File: config.mk
export PLATFORM = ihp-sg13g2
export DESIGN_NAME = cache_ctrl
export DESIGN_NICKNAME = d
export VERILOG_FILES = /design/src/rtl/cache_ctrl.sv
export SDC_FILE = /design/constraint.sdc
export NUM_CORES = 1
export LEC_CHECK = 0
export ABC_AREA = 0
export BUFFER_PORTS_ARGS = -buffer_cell sg13g2_buf_2
export CORE_MARGIN = 22
export CORE_UTILIZATION = 50
export CTS_CLUSTER_DIAMETER = 50
export DETAILED_ROUTE_END_ITERATION = 10
export HOLD_SLACK_MARGIN = 0.12
export PLACE_DENSITY = 0.79
export SKIP_CTS_REPAIR_TIMING = 1
export SYNTH_ARGS = -nofsm -noshare
export SYNTH_HDL_FRONTEND = slang
export SYNTH_SLANG_ARGS = --single-unit
File: constraint.sdc
create_clock -name clk -period 6.45 [get_ports clk]
set_input_delay 0.3225 -clock clk [delete_from_list [all_inputs] [get_ports clk]]
set_output_delay 0.3225 -clock clk [all_outputs]
set_load 0.05 [all_outputs]
File: src/rtl/cache_ctrl.sv
// Sequencing controller between a CPU request port, a direct-mapped cache array and backing memory.
// Lookup with read-miss refill, write-through with write-allocate, memory timeout, saturating hit/miss stats.
module cache_ctrl #(
   parameter int unsigned ADDR_W  = 32,
   parameter int unsigned DATA_W  = 32,
   parameter int unsigned TIMEOUT = 255,
   parameter int unsigned CNT_W   = 16
) (
   input  logic              clk,
   input  logic              reset,
   input  logic              req_valid,
   output logic              req_ready,
   input  logic              req_we,
   input  logic [ADDR_W-1:0] req_addr,
   input  logic [DATA_W-1:0] req_wdata,
   output logic              resp_valid,
   output logic [DATA_W-1:0] resp_rdata,
   output logic              resp_err,
   output logic [ADDR_W-1:0] cache_address,
   output logic [DATA_W-1:0] cache_data_in,
   output logic              cache_read_write,
   input  logic              cache_hit,
   input  logic [DATA_W-1:0] cache_data_out,
   output logic              mem_req,
   output logic              mem_we,
   output logic [ADDR_W-1:0] mem_addr,
   output logic [DATA_W-1:0] mem_wdata,
   input  logic              mem_ack,
   input  logic [DATA_W-1:0] mem_rdata,
   output logic [CNT_W-1:0]  hit_count,
   output logic [CNT_W-1:0]  miss_count
);

   localparam int unsigned WAIT_W = 10;

   typedef enum logic [2:0] {
      S_IDLE, S_LOOKUP, S_CHECK, S_MEM_RD, S_FILL, S_CWR, S_MEM_WR, S_DONE
   } state_t;

   state_t              state, state_n;
   logic                we_q, we_n;
   logic [ADDR_W-1:0]   addr_q, addr_n;
   logic [DATA_W-1:0]   wdata_q, wdata_n;
   logic [DATA_W-1:0]   word_q, word_n;
   logic [WAIT_W-1:0]   wait_q, wait_n;
   logic                err_q, err_n;
   logic [CNT_W-1:0]    hit_n, miss_n;
   logic                ready_n, resp_valid_n, resp_err_n;
   logic [DATA_W-1:0]   resp_rdata_n, cache_din_n;
   logic                cache_rw_n, mem_req_n, mem_we_n;
   logic                wait_expired;

   assign cache_address = addr_q;
   assign mem_addr      = addr_q;
   assign mem_wdata     = wdata_q;
   assign wait_expired  = (wait_q == WAIT_W'(TIMEOUT - 1));

   // Next-state, datapath and next-output decode; outputs are registered from state_n.
   always_comb begin
      state_n = state;
      we_n    = we_q;
      addr_n  = addr_q;
      wdata_n = wdata_q;
      word_n  = word_q;
      wait_n  = wait_q;
      err_n   = err_q;
      hit_n   = hit_count;
      miss_n  = miss_count;

      case (state)
         S_IDLE: begin
            if (req_valid) begin
               we_n    = req_we;
               addr_n  = req_addr;
               wdata_n = req_wdata;
               word_n  = '0;
               err_n   = 1'b0;
               state_n = S_LOOKUP;
            end
         end
         S_LOOKUP: state_n = S_CHECK;
         S_CHECK: begin
            if (cache_hit) begin
               if (hit_count != '1) hit_n = hit_count + CNT_W'(1);
            end else begin
               if (miss_count != '1) miss_n = miss_count + CNT_W'(1);
            end
            if (we_q) begin
               state_n = S_CWR;
            end else if (cache_hit) begin
               word_n  = cache_data_out;
               state_n = S_DONE;
            end else begin
               wait_n  = '0;
               state_n = S_MEM_RD;
            end
         end
         S_MEM_RD: begin
            if (mem_ack) begin
               word_n  = mem_rdata;
               state_n = S_FILL;
            end else if (wait_expired) begin
               // Timed-out read skips FILL so the cache line is untouched.
               word_n  = '0;
               err_n   = 1'b1;
               state_n = S_DONE;
            end else begin
               wait_n = wait_q + WAIT_W'(1);
            end
         end
         S_FILL: state_n = S_DONE;
         S_CWR: begin
            wait_n  = '0;
            state_n = S_MEM_WR;
         end
         S_MEM_WR: begin
            if (mem_ack) begin
               state_n = S_DONE;
            end else if (wait_expired) begin
               err_n   = 1'b1;
               state_n = S_DONE;
            end else begin
               wait_n = wait_q + WAIT_W'(1);
            end
         end
         S_DONE:  state_n = S_IDLE;
         default: state_n = S_IDLE;
      endcase

      ready_n      = (state_n == S_IDLE);
      resp_valid_n = (state_n == S_DONE);
      resp_err_n   = (state_n == S_DONE) && err_n;
      resp_rdata_n = (state_n == S_DONE) ? word_n : '0;
      cache_rw_n   = (state_n == S_FILL) || (state_n == S_CWR);
      cache_din_n  = (state_n == S_FILL) ? word_n : wdata_n;
      mem_req_n    = (state_n == S_MEM_RD) || (state_n == S_MEM_WR);
      mem_we_n     = (state_n == S_MEM_WR);
   end

   // State register.
   always_ff @(posedge clk or posedge reset) begin
      if (reset) state <= S_IDLE;
      else       state <= state_n;
   end

   // Datapath and registered outputs.
   always_ff @(posedge clk or posedge reset) begin
      if (reset) begin
         we_q             <= 1'b0;
         addr_q           <= '0;
         wdata_q          <= '0;
         word_q           <= '0;
         wait_q           <= '0;
         err_q            <= 1'b0;
         hit_count        <= '0;
         miss_count       <= '0;
         req_ready        <= 1'b1;
         resp_valid       <= 1'b0;
         resp_err         <= 1'b0;
         resp_rdata       <= '0;
         cache_read_write <= 1'b0;
         cache_data_in    <= '0;
         mem_req          <= 1'b0;
         mem_we           <= 1'b0;
      end else begin
         we_q             <= we_n;
         addr_q           <= addr_n;
         wdata_q          <= wdata_n;
         word_q           <= word_n;
         wait_q           <= wait_n;
         err_q            <= err_n;
         hit_count        <= hit_n;
         miss_count       <= miss_n;
         req_ready        <= ready_n;
         resp_valid       <= resp_valid_n;
         resp_err         <= resp_err_n;
         resp_rdata       <= resp_rdata_n;
         cache_read_write <= cache_rw_n;
         cache_data_in    <= cache_din_n;
         mem_req          <= mem_req_n;
         mem_we           <= mem_we_n;
      end
   end

endmodule

Yosys cells after proc, flatten, opt, wreduce, memory -nomap -nowiden --
Index checks and enable logic that the tools add are counted.
Storage, ports and cells: register bits after elaboration 213, input port bits 134, output and inout bits 198, logic and storage cells 77
Operators by class: add/sub/neg operators 3, equality and inequality tests 19, multiplexer cells 26, bitwise logic cells 1, reduce and logical (&&, ||, !) cells 11
Operators by type and width (count):
- 2-to-1 mux 32 bit | 9
- one-hot mux 32 bit (3 select lines) | 1
- 2-to-1 mux 10 bit | 4
- adder 16 x 1 -> 16 bit, second input constant | 2
- != test 16 bit, second input constant | 2
- one-hot mux 10 bit (3 select lines) | 1
- == test 3 bit, second input constant | 8
- one-hot mux 3 bit (8 select lines) | 1
- 2-to-1 mux 3 bit | 6
- adder 10 x 1 -> 10 bit, second input constant | 1
- == test 10 x 8 -> 1 bit, second input constant | 1
- == test 3 x 2 -> 1 bit, second input constant | 3
- != test 2 bit, second input constant | 4
- logical NOT 3 bit | 2
- AND reduction 3 bit | 2
- AND reduction 5 bit | 1
- == test 3 x 1 -> 1 bit, second input constant | 1
- 2-to-1 mux 1 bit | 3
- nonzero test 3 bit | 1
- logical OR 1 bit | 2
- one-hot mux 1 bit (2 select lines) | 1
- AND reduction 2 bit | 1
- OR reduction 2 bit | 1
- logical AND 1 bit | 1
- inverter 1 bit | 1

Logic depth before layout (Yosys ltp) --
Gate-level depths: netlist of the first run.
depth after elaboration 6, depth in mapped cells 10, depth with buffers taken out 6

Least setup slack after synthesis of the first run --
OpenSTA, ideal clock, no wires.
path type reg2reg, start point reg wait_q[1], end point reg wait_q[9], library setup time 127 ps, arrival time 1286 ps, data required time 6323 ps, slack 5037 ps, cell stages (with the launch flop) 10, buffers on the path 3, period minus slack after synthesis 1413 ps, cell sequence dfrbpq_1 nand4_1 nor4_2 a21o_1 buf_8 a221oi_1 buf_4 buf_8 a21o_1 o21ai_1
Between the ends: cells in the longest elaborated chain, start to end 4, elaborated cells between the ends (all ways) 7, those cells by class add/sub: 1; eq/ne: 2; mux: 3; reduce/logical: 1
Ends and longest elaborated chain:
- from (decl) | line 45 | logic [WAIT_W-1:0] wait_q, wait_n;
- from (signal assigned) | line 170 | wait_q <= wait_n;
- adder 10 x 1 -> 10 bit | line 108, 123
- 2-to-1 mux 10 bit | line 102, 119
- 2-to-1 mux 10 bit | line 117 | if (mem_ack) begin
- one-hot mux 10 bit (3 select lines) | line 70 | case (state)
Parallel ways exist; a longest one is shown, timed or not. The select of a mux whose other input is x is not followed. A chain may end at the register's enable or synchronous reset.

Final worst setup path of the first run --
start point reg wait_q[1], end point reg resp_rdata[22]
Between the ends: elaborated cells between the ends (all ways) 10, those cells by class eq/ne: 2; mux: 8
RTL lines:
- == test 10 x 8 -> 1 bit | line 56 | assign wait_expired = (wait_q == WAIT_W'(TIMEOUT - 1));
- 2-to-1 mux 32 bit | line 102 | end else if (wait_expired) begin
- 2-to-1 mux 32 bit | line 99 | if (mem_ack) begin
- one-hot mux 32 bit (3 select lines) | line 70
- net word_n[22] | line 44 | logic [DATA_W-1:0] word_q, word_n;
- 2-to-1 mux 32 bit | line 133 | resp_rdata_n = (state_n == S_DONE) ? word_n : '0;
- net resp_rdata_n[22] | line 49 | logic [DATA_W-1:0] resp_rdata_n, cache_din_n;
- to (signal assigned) | line 177 | resp_rdata <= resp_rdata_n;
- to (decl) | line 17 | output logic [DATA_W-1:0] resp_rdata,
The timed path passes the listed nets, and every way through them passes these cells.

==> results of run 1 <==
-- metrics by stage --
step | setup slack (ns) | hold slack (ns) | instance area (um^2) | power (mW)
3_5_place_dp | 4.17 | 0.282 | 18900 | 4.57
6_report | 4.18 | 0.223 | 20700 | 5.86
5_1_grt | 3.93 | 0.196 | 20700 | 6.07
2_1_floorplan | 2.31 | 0.260 | 16100 | 4.10
4_1_cts | 4.13 | 0.202 | 20700 | 5.89
3_3_place_gp | 4.29 | 0.278 | 18900 | 4.54
-- worst paths after layout --
path | cells after the start | slack (ns) | from | endpoint
worst max-delay path | 10 | 4.18 | wait_q[1] | resp_rdata[22]
worst min-delay path | 2 | 0.22 | req_addr[4] | cache_address[4]
worst max register to register | 10 | 4.18 | wait_q[1] | resp_rdata[22]
worst min register to register | 1 | 0.28 | hit_count[12] | hit_count[12]
max in group asynchronous | 8 | 4.71 | reset | mem_wdata[10]
min in group asynchronous | 2 | 0.36 | reset | cache_address[20]
-- sequential cells by signal, indices dropped and copies added (netlist names) --
| register | flops |
|---|---|
| mem_req | 1 |
| wait_q | 10 |
| err_q | 1 |
| miss_count | 16 |
| cache_read_write | 1 |
| resp_err | 1 |
| mem_we | 1 |
| cache_address | 32 |
| resp_valid | 1 |
| we_q | 1 |
| req_ready | 1 |
| hit_count | 16 |
| state | 3 |
| mem_wdata | 32 |
| cache_data_in | 32 |
| resp_rdata | 32 |
| word_q | 32 |
-- cell usage in the layout (no fill, tap or decap), drive strengths merged --
cell,synthesis,routed
nand2b,18,18
and3,1,1
nor4,2,2
or2,1,1
mux2,98,98
nor2b,6,6
inv,51,60
or3,2,2
a21o,8,8
xor2,9,9
xnor2,19,19
and4,1,1
or4,1,1
a221oi,6,6
nand2,21,21
and2,37,37
buf,67,449
o21ai,42,42
nand3,19,19
nand4,12,12
nor3,15,15
dfrbpq,213,213
a22oi,34,34
a21oi,8,8
nor2,21,21
-- report_power, final --
group | internal (mW) | total (mW) | switching [mW]
registers | 2.49 | 2.66 | 0.169
clock network | 0.894 | 1.30 | 0.409
logic | 0.599 | 1.90 | 1.30
total | 3.98 | 5.86 | 1.88
-- worst max-delay path, delay by kind of cell (launching register included) --
kind / cells / cell delay, ns
and+or+nand+nor: 5 / 0.96
DFF: 1 / 0.22
buffers and inverters: 4 / 0.84
AOI/OAI and AO/OA: 1 / 0.13
-- layer usage --
metal | up-vias | GRT usage [%] | routed length [um]
Metal1 | 3340 | - | -
Metal2 | 2943 | 23.9 | 19600
Metal3 | 110 | 14.2 | 15300
Metal4 | 0 | 0.0614 | 727
Metal5 | - | 0 | 0
-- layout make-up --
class | instances | share of cell area, %
Timing Repair Buffer | 404 | 17.0
Clock buffer | 45 | 8.69
Inverter | 51 | 1.34
Clock inverter | 9 | 0.289
Multi-Input combinational cell | 381 | 22.3
Sequential cell | 213 | 50.3
-- cells by family after synthesis --
logic type,share of synthesized area [%]
AOI/OAI and AO/OA,6.36
buffers and inverters,6.20
muxes,11.1
and+or+nand+nor,8.86
DFF,65.0
xor gates and xnor gates,2.53
==> metrics.md, run 1 <==
| Metric | Value |
|---|---|
| Worst path slowest cell | `nor4_2` |
| Final Skew | `0.00727 ns` |
| CTS tree | `done` |
| Detailed placement HPWL | `28.5 mm` |
| Port Buffers | `331` |
| Syn. warnings | `1` |
| Clk buf depth | `3` |
| Min cycle time layout | `2.27 ns` |
| Initial core utilization | `50.5%` |
| Antenna-violating nets left | `0` |
| Setup crit end kind | `flop` |
| Worst skew pair latency | `0.29 ns` |
| Post-Syn Area | `16100 um^2` |
| Multi-input gate area | `4630 um^2` |
| First-pass DRT Iterations | `4` |
| F_max | `0.440 GHz` |
| Largest net degree at the start of global routing | `9` |
| Clk sink count | `213` |
| Fillers | `1426` |
| Period Utilization, post-route | `35.2%` |
| Crit Path Category | `reg2reg` |
| Synth cell types | `32` |
| Nets | `1225` |
| Commonest register cell after synthesis | `dfrbpq_1` |
| Via density per instance | `5.80` |
| Setup-failing EPs final | `0` |
| Most frequent cell after synthesis | `dfrbpq_1` |
| Mapped Nets | `846` |
| H-tree depth | `3` |
| CP Data Required Time | `6.62 ns` |
| Root buffer cell | `buf_8` |
| Leak Pwr | `869 nW` |
| Num tapcells | `0` |
| Most frequent CP cell | `buf_1` |
| Fin. max-slew vios | `0` |
| Hold crit path type | `in2reg` |
| Worst-margin pin slew | `0.552 ns` |
| Final wirelength | `35.6 mm` |
| Fin cells | `1103` |
| Sequential-to-total area share from yosys stat | `65.0%` |
| # rows | `47` |
| Gr ovfl total | `0` |
| Drc violations | `0` |
| CTS Buf Count | `40` |
| Cell breakdown of the critical path | `nand4_1, nor4_2, nor3_1, nor3_2, buf_1, buf_1, buf_1, buf_1, o21ai_1, and2_1` |
| DR iter-0 viols | `299` |
| Ports | `332` |
| Outcome | `finished, final reports clean` |
| DR vias | `6393` |
| Clock slew at reported path FFs | `0.02 ns` |
| Die Width | `223 um` |
| Global Route Usage Sum | `9.25%` |
| Setup crit start kind | `flop` |
| Routed wire per std cell | `32.3 um` |
| Commonest cells in the netlist | `dfrbpq_1, mux2_1, inv_1, o21ai_1, and2_1` |
| Endpoints failing hold | `0` |
| First-pass GRT wire length | `52.5 mm` |
| DIE HEIGHT | `223 um` |
| Initial antenna violation count | `0` |
| Synth-to-Final Area Change | `29.1%` |
| CP max FO | `8` |
| Post-synth top area cell | `dfrbpq_1` |
| WP data arrival | `2.44 ns` |
| MaxCap Viol Count | `0` |
| Mapped Cells | `712` |
| Max_slew headroom | `78.0%` |
| FF/Latch Area | `10400 um^2` |
| Placed insts | `1049` |
| GP Congestion | `0.633` |
| Core ar. | `31800 um^2` |
| RSZ-0062 raised after global routing | `no` |
| Share of layout cells above drive strength 1 | `35.1%` |
| Seq cells post-synth | `213` |
| Diodes inserted | `0` |
| Vias in the first global route | `6565` |
| Post-layout util | `65.2%` |
| Top post-synthesis cells by area | `dfrbpq_1, mux2_1, o21ai_1, a22oi_1, and2_1` |
| Top cell type's share of synthesized area | `65.0%` |
| Pins over their fanout limit | `0` |
| Overall die area | `49800 um^2` |
| Mapped Avg Cell Area | `22.6 um^2` |
| Slowest stage delay, CP | `0.29 ns` |
| Power per cell area | `283 nW/um^2` |
| VDD IR max | `3.77 mV` |
| Setup_tns | `0 ns` |
Power figures use the tool's default switching activity.
==> run 2, diff against run 1 <==
ABC_AREA = 1   (was 0)
CORE_UTILIZATION = 46   (was 50)
PLACE_DENSITY = 0.76   (was 0.79)
clock period = 1.8 ns   (was 6.45 ns; I/O delays follow)
==> metrics.md, run 2 <==
| Metric | Value |
|---|---|
| Pins over their fanout limit | `0` |
| R2r worst-path depth | `8` |
| Via density per instance | `5.76` |
| Num tapcells | `0` |
| Setup crit start kind | `flop` |
| Max_slew headroom | `85.9%` |
| Syn. warnings | `1` |
| Nets | `1578` |
| Most frequent cell after synthesis | `dfrbpq_1` |
| Setup-failing EPs final | `0` |
| Commonest register cell after synthesis | `dfrbpq_1` |
| Min cycle time layout | `1.72 ns` |
| Initial antenna violation count | `0` |
| First-pass GRT wire length | `56.7 mm` |
| Design area | `24300 um^2` |
| Root buffer cell | `buf_8` |
| H-tree depth | `3` |
| CTS Buf Count | `42` |
| DIE HEIGHT | `233 um` |
| Die Width | `233 um` |
| Detailed placement HPWL | `31.4 mm` |
| Share of layout cells above drive strength 1 | `30.3%` |
| Top post-synthesis cells by area | `dfrbpq_1, nand2_1, o21ai_1, nand3_1, mux2_1` |
| # rows | `49` |
| Post-Syn Area | `16400 um^2` |
| Ports | `332` |
| Commonest cells in the netlist | `dfrbpq_1, nand2_1, o21ai_1, nand3_1, inv_1` |
| FF-to-FF Start | `state[2]` |
| Vias in the first global route | `7517` |
| Top cell type's share of synthesized area | `63.6%` |
| Setup_tns | `0 ns` |
| Antenna-violating nets left | `0` |
| Sequential-to-total area share from yosys stat | `63.6%` |
| VDD IR max | `17.9 mV` |
| DR vias | `8437` |
| CP Data Required Time | `1.97 ns` |
| Diodes inserted | `0` |
| Fin. max-slew vios | `0` |
| Post-synth top area cell | `dfrbpq_1` |
| Drc violations | `0` |
| Power per cell area | `906 nW/um^2` |
| GP Congestion | `0.645` |
| Setup WS pre-CTS | `0.106 ns` |
| Internal cell power | `15.0 mW` |
| Mapped Nets | `1021` |
| Largest net degree at the start of global routing | `9` |
| Initial core utilization | `46.9%` |
| Most frequent cells in the layout | `buf_2, dfrbpq_1, nand2_1` |
| Final wirelength | `45.6 mm` |
| Reg2Reg Setup Slack | `0.08 ns` |
| First-pass DRT Iterations | `4` |
| Seq cells post-synth | `213` |
| Global Route Usage Sum | `9.20%` |
| Switching power | `7.09 mW` |
| Setup crit end kind | `flop` |
| Commonest non-fill, non-tap cell in the layout | `buf_2` |
| Worst hold margin | `0.107 ns` |
| Sw Share | `32.1%` |
| Clk sink count | `213` |
| Outcome | `finished, final reports clean` |
| CP max FO | `8` |
| Overall die area | `54200 um^2` |
| Placed instance area | `19600 um^2` |
| Comb power frac | `32.0%` |
| Fin cells | `1466` |
| Gr ovfl total | `0` |
| Period Utilization, post-route | `95.4%` |
| Clock slew at reported path FFs | `0.03 ns` |
| Share of power burned in registers | `42.7%` |
| Final Skew | `0.00910 ns` |
| Mapped Avg Cell Area | `18.5 um^2` |
| Worst-margin pin slew | `0.354 ns` |
| Synth cell types | `30` |
| CTS tree | `done` |
| Synth-to-Final Area Change | `48.5%` |
| Clk pwr share | `25.4%` |
| Port Buffers | `331` |
| Pwr Total | `22.0 mW` |
| Final WS setup | `0.0829 ns` |
| Hold crit path type | `in2reg` |
| Core ar. | `34900 um^2` |
| WHS Path Cells | `5` |
| Worst Setup EP | `cache_data_in[2]` |
| WP data arrival | `1.89 ns` |
| Mapped Cells | `887` |
| Endpoints failing hold | `0` |
| Clk buf depth | `3` |
| Worst skew pair latency | `0.30 ns` |
| Crit Path Category | `reg2reg` |
| MaxCap Viol Count | `0` |
| F_max | `0.582 GHz` |
| Crit. Startpoint | `state[2]` |
| Reg2Reg Capture Point | `cache_data_in[2]` |
| Post-layout util | `69.7%` |
| Placed insts | `1248` |
| Leak Pwr | `918 nW` |
| DR iter-0 viols | `422` |
| Routed wire per std cell | `31.1 um` |
## run 2: logic make-up (layout without fill, tap and decap cells)
family	Yosys count	in the layout	share of synthesized area [%]
compound gates	94	94	5.28
xor+xnor	18	18	1.59
buf+inv	141	720	6.05
flops	213	213	63.6
mux	32	32	3.54
simple gates	389	389	19.9
## run 2: worst min path at each step
| stage | startpoint | end |
|---|---|---|
| global route | cache_hit | hit_count[8] |
| finish | cache_hit | hit_count[8] |
| global placement | mem_rdata[6] | cache_data_in[6] |
| CTS | mem_rdata[6] | cache_data_in[6] |
| detailed placement | mem_rdata[6] | cache_data_in[6] |
| floorplan | mem_rdata[0] | cache_data_in[0] |
## run 2: power by group through the flow
stage                     logic [mW]  clock network [mW]  registers (mW)
after floorplan                 2.47                   0            11.4
after global placement          6.44                   0            9.35
after detailed placement        6.52                   0            9.39
after CTS                       6.54                5.59            9.36
after global routing            7.42                5.79            9.52
final                           7.04                5.59            9.41
## run 2: worst max-delay path, stage by stage, from the launching register on
cell and delay [ns]:
dfrbpq_1 0.22, nor2_1 0.13, nand3_1 0.19, buf_2 0.19, buf_1 0.18, nand2b_1 0.08, o21ai_1 0.08, o21ai_1 0.12
dlygate4sd3_1 0.40
## run 2: per-layer routing
layer | GRT usage, % | vias up | wire, um
Metal4 | 0.324 | 0 | 2520
Metal2 | 23.7 | 3953 | 25400
Metal5 | 0 | - | 0
Metal3 | 13.9 | 349 | 17700
Metal1 | - | 4135 | -
## run 2: layout make-up
class | count | area (um^2)
fillers | 1421 | 10600
flip-flops and latches | 213 | 10400
repair buffers | 585 | 6270
multi-input cells | 533 | 4970
clock buffers | 54 | 2190
inverters | 69 | 383
clock inverters | 12 | 102
==> run 3, diff against run 2 <==
BUFFER_PORTS_ARGS = not set   (was -buffer_cell sg13g2_buf_2)
CORE_UTILIZATION = 50   (was 46)
CTS_BUF_LIST = sg13g2_buf_16   (was not set)
DONT_BUFFER_PORTS = 1   (was not set)
PLACE_DENSITY = 0.71   (was 0.76)
==> metrics.md, run 3 (synthesis results as in run 2) <==
| Metric | Value |
|---|---|
| Outcome | `finished, final reports clean` |
| Overall die area | `50700 um^2` |
| Commonest non-fill, non-tap cell in the layout | `dfrbpq_1` |
| Period Utilization, post-route | `95.4%` |
| DR vias | `7088` |
| Leak Pwr | `888 nW` |
| Detailed placement HPWL | `28.5 mm` |
| Setup crit end kind | `flop` |
| WP data arrival | `1.84 ns` |
| CTS tree | `done` |
| VDD IR max | `14.1 mV` |
| Worst-margin pin slew | `0.501 ns` |
| Clock slew at reported path FFs | `0.02 ns` |
| Worst hold margin | `0.152 ns` |
| Diodes inserted | `0` |
| Initial core utilization | `51.0%` |
| R2r worst-path depth | `15` |
| Reg2Reg Setup Slack | `0.08 ns` |
| Final Skew | `0.00504 ns` |
| F_max | `0.582 GHz` |
| H-tree depth | `3` |
| Core ar. | `32100 um^2` |
| Pwr Total | `20.2 mW` |
| Clk buf depth | `3` |
| Max_slew headroom | `80.0%` |
| CP max FO | `8` |
| Fin. max-slew vios | `0` |
| GP Congestion | `0.615` |
| Largest net degree at the start of global routing | `9` |
| Hold crit path type | `in2reg` |
| Clk sink count | `213` |
| WHS Path Cells | `4` |
| Drc violations | `0` |
| Power per cell area | `953 nW/um^2` |
| Endpoints failing hold | `0` |
| Min cycle time layout | `1.72 ns` |
| Antenna-violating nets left | `0` |
| Global Route Usage Sum | `9.03%` |
| Nets | `1267` |
| Placed instance area | `16800 um^2` |
| Setup crit start kind | `flop` |
| CP Data Required Time | `1.92 ns` |
| Via density per instance | `6.19` |
| CTS Buf Count | `40` |
| Routed wire per std cell | `34.4 um` |
| First-pass GRT wire length | `50.9 mm` |
| # rows | `47` |
| DR iter-0 viols | `381` |
| First-pass DRT Iterations | `4` |
| Root buffer cell | `buf_16` |
| DIE HEIGHT | `225 um` |
| Vias in the first global route | `6305` |
| Initial antenna violation count | `0` |
| Design area | `21200 um^2` |
| Post-layout util | `65.9%` |
| Port Buffers | `0` |
| Synth-to-Final Area Change | `29.2%` |
| Pins over their fanout limit | `0` |
| Gr ovfl total | `0` |
| Ports | `332` |
| Setup-failing EPs final | `0` |
| Crit Path Category | `reg2reg` |
| Num tapcells | `0` |
| Most frequent cells in the layout | `dfrbpq_1, nand2_1, dlygate4sd3_1` |
| MaxCap Viol Count | `0` |
| Worst skew pair latency | `0.25 ns` |
| Final wirelength | `39.4 mm` |
| Share of layout cells above drive strength 1 | `8.47%` |
| Die Width | `225 um` |
-- run 3: cell types whose count changed in the layout (fill, tap and decap cells not counted) --
| cell | delta |
|---|---|
| inv_2 | -4 |
| buf_8 | -15 |
| buf_4 | +3 |
| buf_16 | +1 |
| inv_1 | +3 |
| buf_2 | -332 |
| buf_1 | +27 |
| dlygate4sd3_1 | -4 |
-- run 3: metrics by stage --
step,TNS [ns],worst slack [ns],std cells
floorplan,0,0.0747,887
global placement,0,0.146,940
detailed placement,0,0.0313,940
CTS,0,0.0160,994
global route,-0.129,-0.0344,1145
finish,0,0.0828,1145
-- run 3: cell type report --
| class | instances | area, um^2 |
|---|---|---|
| multi-input cells | 533 | 4970 |
| clock inverters | 11 | 88.9 |
| flip-flops and latches | 213 | 10400 |
| inverters | 69 | 383 |
| fillers | 1379 | 11000 |
| repair buffers | 276 | 3360 |
| clock buffers | 43 | 1950 |
-- run 3: power breakdown --
part           internal, mW  switching [mW]
Combinational          1.28            1.68
Sequential             8.84            3.33
Clock                  3.51            1.54
Total                  13.6            6.55
-- run 3: path summary, 6_finish.rpt --
kind                                from            end
max                        miss_count[1]  miss_count[3]
min                            cache_hit  miss_count[9]
max reg2reg                miss_count[1]  miss_count[3]
min reg2reg                    wait_q[5]      wait_q[5]
max in group asynchronous          reset  mem_wdata[14]
min in group asynchronous          reset      wait_q[2]
-- run 3: layer usage --
metal / vias to the layer above / wire [um] / GRT usage (%)
Metal2: 3392 / 21000 / 22.7
Metal3: 199 / 16600 / 14.1
Metal4: 0 / 1740 / 0.260
Metal5: - / 0 / 0
Metal1: 3497 / - / -
-- run 3: critical path, stage by stage, from the launching register on --
cell,delay (ns)
dfrbpq_1,0.18
nand2_2,0.08
nor2b_2,0.09
nand2_2,0.08
nor2b_2,0.08
nand2_2,0.07
nor2b_2,0.08
nand2_2,0.08
nor2b_2,0.09
nand4_1,0.17
nor2b_2,0.08
nand3_1,0.13
buf_2,0.13
buf_2,0.11
nand3_1,0.06
nand2_1,0.08
